$ cat src/rtl/calc_core_param_if.sv
// Keypad-to-display bus for calc_core_param.
// Carries the key strobe/code from the scanner and the display data back out.
//   keycode        5-bit key identifier, valid while newkey is high
//   newkey         level key strobe (edge-qualified inside the core)
//   Xdisplay       magnitude of X
//   LED_NEG_digit  X is negative
//   LED_OVW        sticky arithmetic overflow
//   busy           multiply in progress
interface calc_core_param_if #(
  parameter int unsigned NDIG = 4
);
  localparam int unsigned W = 4 * NDIG;

  logic [4:0]   keycode;
  logic         newkey;
  logic [W-1:0] Xdisplay;
  logic         LED_NEG_digit;
  logic         LED_OVW;
  logic         busy;

  // Driven by the keypad side, observes the display outputs.
  modport master (
    output keycode, newkey,
    input  Xdisplay, LED_NEG_digit, LED_OVW, busy
  );

  // The calculator core.
  modport slave (
    input  keycode, newkey,
    output Xdisplay, LED_NEG_digit, LED_OVW, busy
  );
endinterface

$ cat src/rtl/calc_core_param.sv
// Parametrised hex keypad calculator core.
// Builds NDIG-digit hex operands from edge-qualified keycodes and performs chained
// add/sub (single cycle) and shift-add multiply (W cycles), plus negate, backspace
// and clear. X is held in W-bit two's complement; the display shows |X| and a sign.
//   clk  rising-edge clock
//   rst  asynchronous active-high reset
//   bus  calc_core_param_if slave: keycode/newkey in; Xdisplay, LED_NEG_digit,
//        LED_OVW, busy out
module calc_core_param #(
  parameter int unsigned NDIG   = 4,
  parameter bit          MUL_EN = 1'b1
) (
  input logic               clk,
  input logic               rst,
  calc_core_param_if.slave  bus
);
  localparam int unsigned W  = 4 * NDIG;
  localparam int unsigned CW = $clog2(W);

  typedef enum logic [1:0] {OpNone, OpAdd, OpSub, OpMul} op_e;

  logic [W-1:0]   x_q, x_d, y_q, y_d;
  op_e            op_q, op_d;
  logic           entry_q, entry_d;
  logic           ovw_q, ovw_d;
  logic           busy_q, busy_d;
  logic           newkey_q;
  logic [2*W-1:0] mcand_q, mcand_d;
  logic [2*W-1:0] acc_q, acc_d;
  logic [W-1:0]   mplier_q, mplier_d;
  logic           mneg_q, mneg_d;
  logic           mset_y_q, mset_y_d;
  logic [CW-1:0]  cnt_q, cnt_d;

  function automatic logic [W-1:0] mag(input logic [W-1:0] v);
    return v[W-1] ? (~v + W'(1)) : v;
  endfunction

  logic           accept;
  logic [W-1:0]   arith_res;
  logic           arith_ovf;
  logic [2*W-1:0] acc_nxt;
  logic [W-1:0]   mul_res;
  logic           mul_ovf;
  logic           mul_start;
  logic           mul_set_y;
  logic           do_clear;

  assign accept = bus.newkey & ~newkey_q;

  // Y op X for the single-cycle operators, with signed overflow detection.
  always_comb begin
    arith_res = y_q + x_q;
    arith_ovf = (y_q[W-1] == x_q[W-1]) && (arith_res[W-1] != y_q[W-1]);
    if (op_q == OpSub) begin
      arith_res = y_q - x_q;
      arith_ovf = (y_q[W-1] != x_q[W-1]) && (arith_res[W-1] != y_q[W-1]);
    end
  end

  // Multiply step and final result; only meaningful on the last busy cycle.
  always_comb begin
    acc_nxt = acc_q + (mplier_q[0] ? mcand_q : '0);
    mul_res = mneg_q ? (~acc_nxt[W-1:0] + W'(1)) : acc_nxt[W-1:0];
    // Magnitude limit is 2^(W-1)-1 when positive, 2^(W-1) when negative.
    mul_ovf = (acc_nxt[2*W-1:W] != '0) ||
              (acc_nxt[W-1] && (!mneg_q || (acc_nxt[W-2:0] != '0)));
  end

  always_comb begin
    x_d       = x_q;
    y_d       = y_q;
    op_d      = op_q;
    entry_d   = entry_q;
    ovw_d     = ovw_q;
    busy_d    = busy_q;
    mcand_d   = mcand_q;
    acc_d     = acc_q;
    mplier_d  = mplier_q;
    mneg_d    = mneg_q;
    mset_y_d  = mset_y_q;
    cnt_d     = cnt_q;
    mul_start = 1'b0;
    mul_set_y = 1'b0;
    do_clear  = 1'b0;

    if (busy_q) begin
      if (accept && (bus.keycode == 5'h15)) begin
        do_clear = 1'b1;
      end else begin
        acc_d    = acc_nxt;
        mcand_d  = mcand_q << 1;
        mplier_d = mplier_q >> 1;
        cnt_d    = cnt_q + CW'(1);
        if (cnt_q == CW'(W - 1)) begin
          busy_d = 1'b0;
          x_d    = mul_res;
          if (mset_y_q) y_d = mul_res;
          if (mul_ovf) ovw_d = 1'b1;
        end
      end
    end else if (accept) begin
      case (bus.keycode) inside
        [5'h00:5'h0F]: begin
          if (!entry_q) begin
            x_d     = {{(W-4){1'b0}}, bus.keycode[3:0]};
            entry_d = 1'b1;
          end else if (x_q[W-1:W-4] == 4'h0) begin
            x_d = {x_q[W-5:0], bus.keycode[3:0]};
          end
        end
        5'h10, 5'h11, 5'h12: begin
          if ((bus.keycode != 5'h12) || MUL_EN) begin
            if ((op_q != OpNone) && entry_q) begin
              if (op_q == OpMul) begin
                mul_start = 1'b1;
                mul_set_y = 1'b1;
              end else begin
                x_d = arith_res;
                y_d = arith_res;
                if (arith_ovf) ovw_d = 1'b1;
              end
            end else begin
              y_d = x_q;
            end
            unique case (bus.keycode[1:0])
              2'd0:    op_d = OpAdd;
              2'd1:    op_d = OpSub;
              default: op_d = OpMul;
            endcase
            entry_d = 1'b0;
          end
        end
        5'h13: begin
          if (op_q != OpNone) begin
            if (op_q == OpMul) begin
              mul_start = 1'b1;
            end else begin
              x_d = arith_res;
              if (arith_ovf) ovw_d = 1'b1;
            end
            op_d = OpNone;
          end
          entry_d = 1'b0;
        end
        5'h14: begin
          x_d     = '0;
          entry_d = 1'b0;
          ovw_d   = 1'b0;
        end
        5'h15: do_clear = 1'b1;
        5'h16: begin
          x_d     = ~x_q + W'(1);
          entry_d = 1'b0;
          if (x_q == {1'b1, {(W-1){1'b0}}}) ovw_d = 1'b1;
        end
        5'h17: begin
          if (entry_q) x_d = x_q >> 4;
        end
        default: ;
      endcase
    end

    // Latch operand magnitudes; the product commits W edges later.
    if (mul_start) begin
      busy_d   = 1'b1;
      cnt_d    = '0;
      acc_d    = '0;
      mcand_d  = {{W{1'b0}}, mag(y_q)};
      mplier_d = mag(x_q);
      mneg_d   = x_q[W-1] ^ y_q[W-1];
      mset_y_d = mul_set_y;
    end

    if (do_clear) begin
      x_d      = '0;
      y_d      = '0;
      op_d     = OpNone;
      entry_d  = 1'b0;
      ovw_d    = 1'b0;
      busy_d   = 1'b0;
      mcand_d  = '0;
      acc_d    = '0;
      mplier_d = '0;
      mneg_d   = 1'b0;
      mset_y_d = 1'b0;
      cnt_d    = '0;
    end
  end

  always_ff @(posedge clk or posedge rst) begin
    if (rst) begin
      x_q      <= '0;
      y_q      <= '0;
      op_q     <= OpNone;
      entry_q  <= 1'b0;
      ovw_q    <= 1'b0;
      busy_q   <= 1'b0;
      // A key held across reset must be released before it counts.
      newkey_q <= 1'b1;
      mcand_q  <= '0;
      acc_q    <= '0;
      mplier_q <= '0;
      mneg_q   <= 1'b0;
      mset_y_q <= 1'b0;
      cnt_q    <= '0;
    end else begin
      x_q      <= x_d;
      y_q      <= y_d;
      op_q     <= op_d;
      entry_q  <= entry_d;
      ovw_q    <= ovw_d;
      busy_q   <= busy_d;
      newkey_q <= bus.newkey;
      mcand_q  <= mcand_d;
      acc_q    <= acc_d;
      mplier_q <= mplier_d;
      mneg_q   <= mneg_d;
      mset_y_q <= mset_y_d;
      cnt_q    <= cnt_d;
    end
  end

  assign bus.Xdisplay      = mag(x_q);
  assign bus.LED_NEG_digit = x_q[W-1];
  assign bus.LED_OVW       = ovw_q;
  assign bus.busy          = busy_q;
endmodule

$ cat src/flat_wrapper.sv
// flat-port wrapper written by rule: the top's interface ports become plain ports
module calc_core_param_flat 
#(
  parameter int unsigned NDIG   = 4,
  parameter bit          MUL_EN = 1'b1
)
  (clk, rst, bus_keycode, bus_newkey, bus_Xdisplay, bus_LED_NEG_digit, bus_LED_OVW, bus_busy);
  calc_core_param_if #(.NDIG(NDIG)) bus_i ();
  input logic clk;
  input logic rst;
  input wire logic [$bits(bus_i.keycode)-1:0] bus_keycode;
  input wire logic [$bits(bus_i.newkey)-1:0] bus_newkey;
  output wire logic [$bits(bus_i.Xdisplay)-1:0] bus_Xdisplay;
  output wire logic [$bits(bus_i.LED_NEG_digit)-1:0] bus_LED_NEG_digit;
  output wire logic [$bits(bus_i.LED_OVW)-1:0] bus_LED_OVW;
  output wire logic [$bits(bus_i.busy)-1:0] bus_busy;
  assign bus_i.keycode = bus_keycode;
  assign bus_i.newkey = bus_newkey;
  assign bus_Xdisplay = bus_i.Xdisplay;
  assign bus_LED_NEG_digit = bus_i.LED_NEG_digit;
  assign bus_LED_OVW = bus_i.LED_OVW;
  assign bus_busy = bus_i.busy;
  calc_core_param #(.NDIG(NDIG), .MUL_EN(MUL_EN)) u_core (.clk(clk), .rst(rst), .bus(bus_i));
endmodule
$ cat config.mk
export PLATFORM = ihp-sg13g2
export DESIGN_NAME = calc_core_param_flat
export DESIGN_NICKNAME = d
export VERILOG_FILES = /design/src/rtl/calc_core_param_if.sv /design/src/rtl/calc_core_param.sv /design/src/flat_wrapper.sv
export SDC_FILE = /design/constraint.sdc
export NUM_CORES = 1
export LEC_CHECK = 0
export ABC_AREA = 0
export BUFFER_PORTS_ARGS = -buffer_cell sg13g2_buf_2
export CORE_ASPECT_RATIO = 0.7
export CORE_MARGIN = 18
export CORE_UTILIZATION = 68
export DETAILED_ROUTE_END_ITERATION = 8
export PLACE_DENSITY_LB_ADDON = 0.15
export SLEW_MARGIN = 20
export SYNTH_ARGS = -nofsm -noshare
export SYNTH_HDL_FRONTEND = slang
export SYNTH_SLANG_ARGS = --single-unit
$ cat constraint.sdc
create_clock -name clk -period 6.9 [get_ports clk]
set_input_delay 0.345 -clock clk [delete_from_list [all_inputs] [get_ports clk]]
set_output_delay 0.345 -clock clk [all_outputs]
set_load 0.02 [all_outputs]
==> flow_summary.yaml, run 1 <==
timing:
  rsz0062_at_grt: "no"
  fin_skew_ns: 0.0222
  clock.fmax_mhz: 302
  relSlewSlack_pct: 74.7
  timing.final.crit_period_ns: 3.32
  drv_slew: 0
  period_share_pct: 48.1
  hold_viol: 0
  drv_fanout: 1
  tightest_slew_ns: 0.635
  setup_tns_ns: 0
  setup_violations: 0
cts:
  ctsHtreeMaxLevel: 5
  path_clk_slew_ns: 0.03
  clk_path_buf_depth: 3
  cts_sinks: 124
  postCtsHoldBufs: 0
  clockRootBuffer: "buf_8"
  numCtsBuffers: 49
  postCtsSetupBuffers: 0
  cts-resized-gates: 0
  clock_latency_ns: 0.39
  cts_tree: "built"
global_routing:
  grt_pass1_vias: 12356
  gr-usage-all-layers_pct: 13.5
  grt_start_max_net_pins: 17
  grt-ovfl-total: 0
  antenna_found_initial: 0
  grt_pass1_wl_um: 78500
critical_path:
  path_cells: "buf_1 > buf_1 > buf_1 > nand2_1 > xnor2_1 > and2_1 > and3_2 > a21o_1 > a221oi_1 > a21oi_1 > or4_1 > nand4_1 > nand4_1 > a221oi_1 > a21o_1 > and4_1 > a21o_2 > nand2_2"
  cp-end-kind: "flip-flop"
  arrival_ns: 3.58
  start_kind: "flip-flop"
  worstPathRequired_ns: 7.16
  slowest_stage: "a221oi_1"
  cp_num_buf_inv: 3
  critical-path-max-stage-delay_ns: 0.38
  crit_top_cell: "buf_1"
  crit_fanout: 8
  crit_type: "reg2reg"
  critPathTopFamily: "compound AO/OA/AOI/OAI gates"
run_status:
  violations: "max-fanout violations"
  outcome: "finished, violations left"
synthesis:
  synth_cells: 1822
  synth_cell_type_count: 36
  yosys-top-cells-area: "dfrbpq_1 27%, o21ai_1 10%, xnor2_1 8.6%"
  yosysSeqAreaShare_pct: 27.3
  netlist_area_um2: 22200
  ys.flop_type: "dfrbpq_1"
  synth-seq-cells: 124
  ys_warn_count: 1
  yosys-top-cells-count: "254 x o21ai_1, 206 x nand2_1, 197 x buf_1"
  synth.top_cell.area_share_pct: 27.3
  syn-num-nets: 1830
  synth.most_common_cell: "o21ai_1"
  synth_top_cell_by_area: "dfrbpq_1"
  avgSynthCellArea_um2: 12.2
min_path:
  hp-class: "in2reg"
placement:
  hpwl_um: 38800
  place.gp.congestion: 0.559
  portBuffers: 26
cells_and_area:
  drive_gt1_share_pct: 4.65
  antenna_cells: 0
  seqCellArea_um2: 6070
  post-route-util_pct: 72.8
  fin_nets: 1832
  multi_input_area_um2: 13600
  syn_to_final_growth_pct: 3.97
  n_fill_cell: 1547
power_and_ir_drop:
  powerDensity_nw_per_um2: 156
  power.leakage_nw: 671
  total_power_mw: 3.61
  vdd_drop_max_mv: 3.84
drt:
  route.detailed.drc: 0
  wl_per_cell_um: 27.3
  first_iter_violations: 1102
  antenna_left: 0
  drtPass1Iterations: 5
  routed_wl_um: 49900
  vias_per_cell: 6.96
  vias: 12710
die:
  rows: 39
  die_w_um: 252
  die_h_um: 187
  tap_cells: 0
  coreArea_um2: 31800
  dieArea_um2: 47200
  ioPinCount: 27
  start_util_pct: 70.0
flow_run:
  drv_cap: 0
cells in the final DEF, fill, tap and decap left out, types with 2 or more instances in the layout:
| cell | instances |
|---|---|
| a22oi_1 | 76 |
| nand2_1 | 206 |
| nor2b_1 | 37 |
| xor2_1 | 26 |
| a21oi_1 | 117 |
| inv_1 | 90 |
| and2_1 | 48 |
| buf_2 | 26 |
| nor3_2 | 3 |
| or4_1 | 6 |
| or2_1 | 21 |
| nand3b_1 | 11 |
| nor4_1 | 12 |
| nor2_1 | 132 |
| buf_8 | 33 |
| nand2b_1 | 26 |
| or3_1 | 12 |
| nand2_2 | 2 |
| buf_16 | 16 |
| o21ai_1 | 254 |
| a21o_1 | 38 |
| xnor2_1 | 131 |
| nor3_1 | 47 |
| nor4_2 | 2 |
| mux2_1 | 21 |
| a221oi_1 | 33 |
| buf_1 | 170 |
| nand4_1 | 22 |
| dfrbpq_1 | 124 |
| and3_1 | 9 |
| nand3_1 | 68 |
| and4_1 | 4 |
where the power goes:
| part | internal (mW) | total [mW] | switching (mW) |
|---|---|---|---|
| logic | 0.513 | 1.37 | 0.860 |
| registers | 1.14 | 1.26 | 0.114 |
| clock network | 0.689 | 0.982 | 0.293 |
path summary, 6_finish.rpt:
check,from,endpoint,slack (ns),depth (start not counted)
worst max register to register,u_core.mplier_q[0],u_core.bus.LED_OVW,3.58,18
worst min register to register,u_core.mplier_q[15],u_core.mplier_q[15],0.29,2
max in group asynchronous,rst,u_core.mcand_q[0],5.60,6
worst min-delay path,bus_newkey,u_core.newkey_q,0.1,2
worst max-delay path,u_core.mplier_q[0],u_core.bus.LED_OVW,3.58,18
min in group asynchronous,rst,u_core.mcand_q[31],0.23,2
sequential cells by signal, summed over array words and instances, names as in the netlist:
register	count
u_core.newkey_q	1
u_core.mplier_q	16
u_core.acc_q	32
u_core.entry_q	1
u_core.op_q	2
u_core.bus.LED_OVW	1
u_core.x_q	16
u_core.bus.busy	1
u_core.mneg_q	1
u_core.mset_y_q	1
u_core.cnt_q	4
u_core.y_q	16
u_core.mcand_q	32
worst register-to-register path, stage delays in order (launching register included):
cell and delay (ns):
dfrbpq_1 0.21, buf_1 0.15, buf_1 0.18, buf_1 0.19, nand2_1 0.10, xnor2_1 0.17
and2_1 0.12, and3_2 0.10, a21o_1 0.15, a221oi_1 0.38, a21oi_1 0.18, or4_1 0.28
nand4_1 0.08, nand4_1 0.20, a221oi_1 0.23, a21o_1 0.17, and4_1 0.16, a21o_2 0.12
nand2_2 0.04
through the flow:
stage	setup slack, ns	cells	instance area (µm²)	hold slack (ns)
2_1_floorplan	4.22	1822	22200	0.263
3_3_place_gp	3.81	1773	21600	0.284
3_5_place_dp	3.68	1773	21600	0.283
4_1_cts	3.61	1826	23100	0.0901
5_1_grt	3.35	1826	23100	0.0332
6_report	3.58	1826	23100	0.0998
layer usage:
metal / vias up / routed length (µm) / global-route usage (%)
Metal3: 636 / 24400 / 24.0
Metal1: 6239 / - / -
Metal4: 53 / 2820 / 0.393
Metal5: - / 966 / 0.634
Metal2: 5782 / 21700 / 29.6
kinds of logic after synthesis:
family / after synthesis / share of synthesized area, %
multiplexers: 21 / 1.71
AND/OR/NAND/NOR: 669 / 25.8
flip-flops: 124 / 27.3
buffers and inverters: 332 / 11.6
AO/OA/AOI/OAI: 519 / 23.2
XOR/XNOR: 157 / 10.3
final cells by class:
type,instances,area share (%)
flip-flops and latches,124,26.3
clock inverters,4,0.0942
inverters,87,2.06
clock buffers,49,6.51
multi-input cells,1366,58.7
repair buffers,196,6.36
(Power assumes the default switching activity.)
==> run 2, diff against run 1 <==
--- a/config.mk
+++ b/config.mk
@@ -5,11 +5,11 @@
 export SDC_FILE = /design/constraint.sdc
 export NUM_CORES = 1
 export LEC_CHECK = 0
-export ABC_AREA = 0
+export ABC_AREA = 1
 export BUFFER_PORTS_ARGS = -buffer_cell sg13g2_buf_2
 export CORE_ASPECT_RATIO = 0.7
 export CORE_MARGIN = 18
-export CORE_UTILIZATION = 68
+export CORE_UTILIZATION = 64
 export DETAILED_ROUTE_END_ITERATION = 8
 export PLACE_DENSITY_LB_ADDON = 0.15
 export SLEW_MARGIN = 20
==> constraint.sdc (replaced) <==
create_clock -name clk -period 3.3 [get_ports clk]
set_input_delay 0.165 -clock clk [delete_from_list [all_inputs] [get_ports clk]]
set_output_delay 0.165 -clock clk [all_outputs]
set_load 0.02 [all_outputs]
==> run 2 against run 1 <==
The run still ends with max-fanout violations unresolved. Non-clock buffer count is 50 lower. Synthesized cell count shrank 19%. Wire length down 22%. Worst hold slack better by 0.014 ns. Register-to-register slack worse by 3.4 ns. Global-route usage fell by 0.82 points. Setup slack got worse by 3.4 ns. Largest power group unchanged.
==> flow_summary.yaml, run 2 <==
critical_path:
  start_kind: "flip-flop"
  critical-path-max-stage-delay_ns: 0.22
  slowest_stage: "dfrbpq_2"
  crit_fanout: 6
  rr_startpoint: "u_core.mplier_q[0]"
  cp-end-kind: "flip-flop"
  arrival_ns: 3.37
  crit_top_cell: "nand2_2"
  crit_type: "reg2reg"
  worstPathRequired_ns: 3.55
  startpoint: "u_core.mplier_q[0]"
die:
  start_util_pct: 64.8
  dieArea_um2: 40300
  ioPinCount: 27
  die_h_um: 173
  tap_cells: 0
  rows: 36
  coreArea_um2: 26600
  die_w_um: 232
drt:
  route.detailed.drc: 0
  vias: 10153
  wl_per_cell_um: 24.5
  first_iter_violations: 863
  antenna_left: 0
  vias_per_cell: 6.41
  drtPass1Iterations: 5
  routed_wl_um: 38800
power_and_ir_drop:
  power.leakage_nw: 562
  total_power_mw: 8.89
  vdd_drop_max_mv: 10.6
  powerDensity_nw_per_um2: 459
global_routing:
  grt_pass1_wl_um: 61700
  use_metal2_pct: 28.4
  use_metal4_pct: 0.108
  grt_pass1_vias: 9996
  grt_start_max_net_pins: 17
  grt-ovfl-total: 0
  antenna_found_initial: 0
  grt_most_used_layer: "Metal2"
  metal3_usage_pct: 22.9
  gr-usage-all-layers_pct: 12.7
run_status:
  outcome: "finished, violations left"
  violations: "max-fanout violations"
synthesis:
  synth_top_cell_by_area: "dfrbpq_1"
  synth_cell_type_count: 28
  yosys-top-cells-count: "311 x nand2_1, 202 x o21ai_1, 183 x inv_1"
  yosysSeqAreaShare_pct: 35.2
  synth-seq-cells: 124
  syn-num-nets: 1475
  avgSynthCellArea_um2: 11.8
  synth_cells: 1467
  synth.top_cell.area_share_pct: 35.2
  synth.most_common_cell: "nand2_1"
  ys.flop_type: "dfrbpq_1"
  yosys-top-cells-area: "dfrbpq_1 35%, nand2_1 13%, o21ai_1 11%"
  ys_warn_count: 1
  netlist_area_um2: 17300
min_path:
  hp-class: "in2reg"
  hp-start: "bus_keycode[1]"
timing:
  setup_violations: 0
  drv_fanout: 1
  rsz0062_at_grt: "yes"
  fin_skew_ns: 0.0227
  relSlewSlack_pct: 82.9
  clock.fmax_mhz: 320
  timing.final.crit_period_ns: 3.12
  period_share_pct: 94.6
  hold_viol: 0
  tightest_slew_ns: 0.428
  drv_slew: 0
cts:
  clockRootBuffer: "buf_8"
  cts_tree: "built"
  clock_latency_ns: 0.38
  ctsHtreeMaxLevel: 5
  path_clk_slew_ns: 0.03
  cts_sinks: 124
  numCtsBuffers: 49
  clk_path_buf_depth: 3
cells_and_area:
  antenna_cells: 0
  post-route-util_pct: 72.7
  layout_commonest_cell: "nand2_1"
  fin_nets: 1591
  design_area_um2: 19400
  fin_cells: 1585
  drive_gt1_share_pct: 7.70
  syn_to_final_growth_pct: 12.2
  n_fill_cell: 1317
  largestRegisters: "u_core.acc_q x32, u_core.mcand_q x32"
  most-common-layout-cells: "306 x nand2_1, 202 x o21ai_1, 185 x inv_1"
placement:
  place.gp.congestion: 0.518
  placed_cells: 1512
  dpl_cell_area_um2: 17600
  portBuffers: 26
  hpwl_um: 30200
flow_run:
  drv_cap: 0
-- run 2: cell types whose count changed in the layout (fill, tap and decap cells not counted), sizes merged, moves of 36 or more --
cell	change
a21o	-36
a22oi	-43
and2	-43
buf	-52
inv	+96
nand2	+120
o21ai	-52
xnor2	-80
-- run 2: where the power goes --
part,switching (mW),internal (mW)
Sequential,0.340,2.83
Clock,0.592,1.44
Combinational,2.46,1.23
-- run 2: metal layers --
layer	routed length (µm)	part of all wire, %	up-vias
Metal1	-	-	5111
Metal2	17300	45	4619
Metal3	19200	50	419
Metal4	2210	5.7	4
Metal5	11	0.028	-
-- run 2: final cells by class --
type	instances	area, µm²	share of cell area [%]
multi-input cells	1079	9620	49.6
flip-flops and latches	124	6080	31.4
clock buffers	49	1500	7.76
repair buffers	146	1150	5.94
inverters	183	1000	5.16
clock inverters	4	21.8	0.112
-- run 2: worst paths after layout --
kind / endpoint / slack, ns / depth (start not counted)
worst max-delay path: u_core.bus.LED_OVW / 0.18 / 31
worst min-delay path: u_core.x_q[1] / 0.11 / 5
worst max register to register: u_core.bus.LED_OVW / 0.18 / 31
worst min register to register: u_core.mcand_q[16] / 0.29 / 2
max in group asynchronous: u_core.y_q[14] / 2.13 / 6
min in group asynchronous: u_core.mcand_q[30] / 0.20 / 2
-- run 2: kinds of logic after synthesis --
kind of cell / after synthesis / share of synthesized area [%]
simple gates: 650 / 30.4
buf+inv: 264 / 9.40
flops: 124 / 35.2
compound gates: 369 / 20.0
xor+xnor: 60 / 5.04
-- run 2: what timing repair did --
action                                  in CTS  in global routing
setup buffers                                0                 18
gates resized for setup                      0                 18
hold buffers                                 1                  1
endpoints found under the setup margin       0                  3
endpoints found under the hold margin        1                  1
-- run 2: critical path, delay by kind of cell, from the launching register on --
kind	cells	cell delay, ns
flip-flops	1	0.22
AND/OR/NAND/NOR	29	2.41
AO/OA/AOI/OAI	1	0.18
XOR/XNOR	1	0.19
-- run 2: through the flow --
| step | hold WS (ns) | TNS, ns | setup WS [ns] |
|---|---|---|---|
| 2_1_floorplan | 0.216 | 0 | 0.534 |
| 3_3_place_gp | 0.273 | 0 | 0.255 |
| 3_5_place_dp | 0.282 | 0 | 0.0467 |
| 4_1_cts | 0.0203 | 0 | 0.00784 |
| 5_1_grt | 0.0798 | -0.163 | -0.143 |
| 6_report | 0.114 | 0 | 0.179 |
==> run 3, diff against run 2 <==
--- a/config.mk
+++ b/config.mk
@@ -6,12 +6,13 @@
 export NUM_CORES = 1
 export LEC_CHECK = 0
 export ABC_AREA = 1
-export BUFFER_PORTS_ARGS = -buffer_cell sg13g2_buf_2
+export BUFFER_PORTS_ARGS = -buffer_cell sg13g2_buf_4
 export CORE_ASPECT_RATIO = 0.7
 export CORE_MARGIN = 18
-export CORE_UTILIZATION = 64
+export CORE_UTILIZATION = 68
 export DETAILED_ROUTE_END_ITERATION = 8
 export PLACE_DENSITY_LB_ADDON = 0.15
+export SKIP_LAST_GASP = 1
 export SLEW_MARGIN = 20
 export SYNTH_ARGS = -nofsm -noshare
 export SYNTH_HDL_FRONTEND = slang
==> constraint.sdc (replaced) <==
create_clock -name clk -period 3.8 [get_ports clk]
set_input_delay 0.19 -clock clk [delete_from_list [all_inputs] [get_ports clk]]
set_output_delay 0.19 -clock clk [all_outputs]
set_load 0.02 [all_outputs]
==> run 3 against run 2 <==
The flow still finishes with violations (max-fanout violations). First-iteration DRC count decreased by 18%. Clock skew down 0.014 ns. Register-to-register slack better by 0.16 ns. Critical path type unchanged. Largest cell class unchanged.
==> flow_summary.yaml, run 3 (same netlist as run 2, synthesis figures left out) <==
run_status:
  outcome: "finished, violations left"
  violations: "max-fanout violations"
placement:
  place.gp.congestion: 0.534
  portBuffers: 26
  hpwl_um: 29600
cells_and_area:
  n_fill_cell: 1155
  drive_gt1_share_pct: 6.65
  seqCellArea_um2: 6070
  fin_nets: 1571
  syn_to_final_growth_pct: 11.7
  most-common-layout-cells: "311 x nand2_1, 202 x o21ai_1, 187 x inv_1"
  antenna_cells: 0
  multi_input_area_um2: 9570
  layout_commonest_cell: "nand2_1"
  largestRegisters: "u_core.acc_q x32, u_core.mcand_q x32"
critical_path:
  rr_startpoint: "u_core.mplier_q[0]"
  start_kind: "flip-flop"
  cp-end-kind: "flip-flop"
  crit_type: "reg2reg"
  rrSetupSlack_ns: 0.34
  r2r_end: "u_core.bus.LED_OVW"
  worstPathRequired_ns: 4.05
  r2r_cells: 32
  slowest_stage: "dfrbpq_1"
  crit_top_cell: "nand2_2"
  crit_fanout: 6
  critical-path-max-stage-delay_ns: 0.22
  arrival_ns: 3.71
cts:
  cts_tree: "built"
  clockRootBuffer: "buf_8"
  numCtsBuffers: 49
  cts-resized-gates: 0
  clock_latency_ns: 0.37
  ctsHtreeMaxLevel: 5
  clk_path_buf_depth: 3
  path_clk_slew_ns: 0.02
  cts_sinks: 124
drt:
  antenna_left: 0
  vias: 10175
  vias_per_cell: 6.50
  first_iter_violations: 710
  drtPass1Iterations: 5
  metal2_length_um: 17800
  route.detailed.drc: 0
  dr_wl_metal4_um: 2140
  wl_per_cell_um: 24.8
  routed_wl_um: 38800
  metal3WireLength_um: 18800
global_routing:
  grt_pass1_wl_um: 62800
  gr-usage-all-layers_pct: 13.6
  grt-ovfl-total: 0
  antenna_found_initial: 0
  grt_start_max_net_pins: 17
  grt_pass1_vias: 10117
timing:
  drv_fanout: 1
  rsz0062_at_grt: "no"
  hold_viol: 0
  setup_tns_ns: 0
  setup_violations: 0
  period_share_pct: 91.1
  relSlewSlack_pct: 80.3
  tightest_slew_ns: 0.494
  drv_slew: 0
  timing.final.crit_period_ns: 3.46
  clock.fmax_mhz: 289
  fin_hold_ws_ns: 0.0788
  fin_skew_ns: 0.00834
flow_run:
  drv_cap: 0
die:
  tap_cells: 0
  rows: 35
  start_util_pct: 68.7
  ioPinCount: 27
  die_h_um: 169
  dieArea_um2: 38300
  die_w_um: 226
  coreArea_um2: 25100
min_path:
  whs_path_depth: 4
  hp-class: "in2reg"
  hp-start: "bus_keycode[0]"
  hold_end: "u_core.op_q[0]"
power_and_ir_drop:
  power.leakage_nw: 485
  powerDensity_nw_per_um2: 400
  vdd_drop_max_mv: 7.99
[run 3: cell types whose count changed in the layout (fill, tap and decap cells not counted), moves of 3 or more]
cell	change
buf_4	+25
buf_2	-26
nand2_1	+5
dfrbpq_2	-3
buf_1	-17
dfrbpq_1	+3
nand2_2	-5
[run 3: report_power, final]
part / switching, mW / internal [mW]
combinational: 2.13 / 1.06
clock: 0.514 / 1.25
sequential: 0.299 / 2.46
[run 3: worst max-delay path by stage]
stage / start / to
finish: u_core.mplier_q[0] / u_core.bus.LED_OVW
global route: u_core.mplier_q[0] / u_core.bus.LED_OVW
CTS: u_core.mplier_q[0] / u_core.bus.LED_OVW
detailed placement: u_core.mplier_q[0] / u_core.bus.LED_OVW
global placement: u_core.mplier_q[0] / u_core.bus.LED_OVW
floorplan: u_core.mplier_q[0] / u_core.bus.LED_OVW
[run 3: what timing repair did]
item                       in CTS  in global routing
setup buffers                   0                  0
hold buffers                    1                  0
hold endpoints to repair        1                  0
setup endpoints to repair       0                  0
[run 3: layer usage]
metal / vias to the layer above / GRT usage [%] / part of all wire (%)
Metal5: - / 0 / 0.18
Metal4: 10 / 0.499 / 5.5
Metal3: 434 / 23.7 / 48
Metal2: 4663 / 31.2 / 46
Metal1: 5068 / - / -
[run 3: through the flow]
| step | std cells | power [mW] | utilization, % | area [µm²] | worst slack, ns |
|---|---|---|---|---|---|
| after CTS | 1565 | 7.63 | 76.7 | 19300 | 0.409 |
| after global placement | 1511 | 5.72 | 70.5 | 17700 | 0.667 |
| after detailed placement | 1511 | 5.82 | 70.5 | 17700 | 0.551 |
| final | 1565 | 7.71 | 76.7 | 19300 | 0.340 |
| after floorplan | 1467 | 4.93 | - | 17300 | 1.03 |
| after global routing | 1565 | 8.15 | 76.7 | 19300 | 0.0428 |
[run 3: area by class of cell]
type                       instances  share of cell area, %
inverter                         183                   5.17
clock inverter                     4                  0.113
clock buffer                      49                   7.80
multi-input combinational       1079                   49.6
timing repair buffer             126                   5.78
sequential                       124                   31.5
[run 3: worst max-delay path, delay by kind of cell, from the launching register on]
kind	cells	cell delay, ns
simple gates	28	2.39
compound gates	2	0.35
flops	1	0.22
xor+xnor	1	0.21
buf+inv	1	0.17
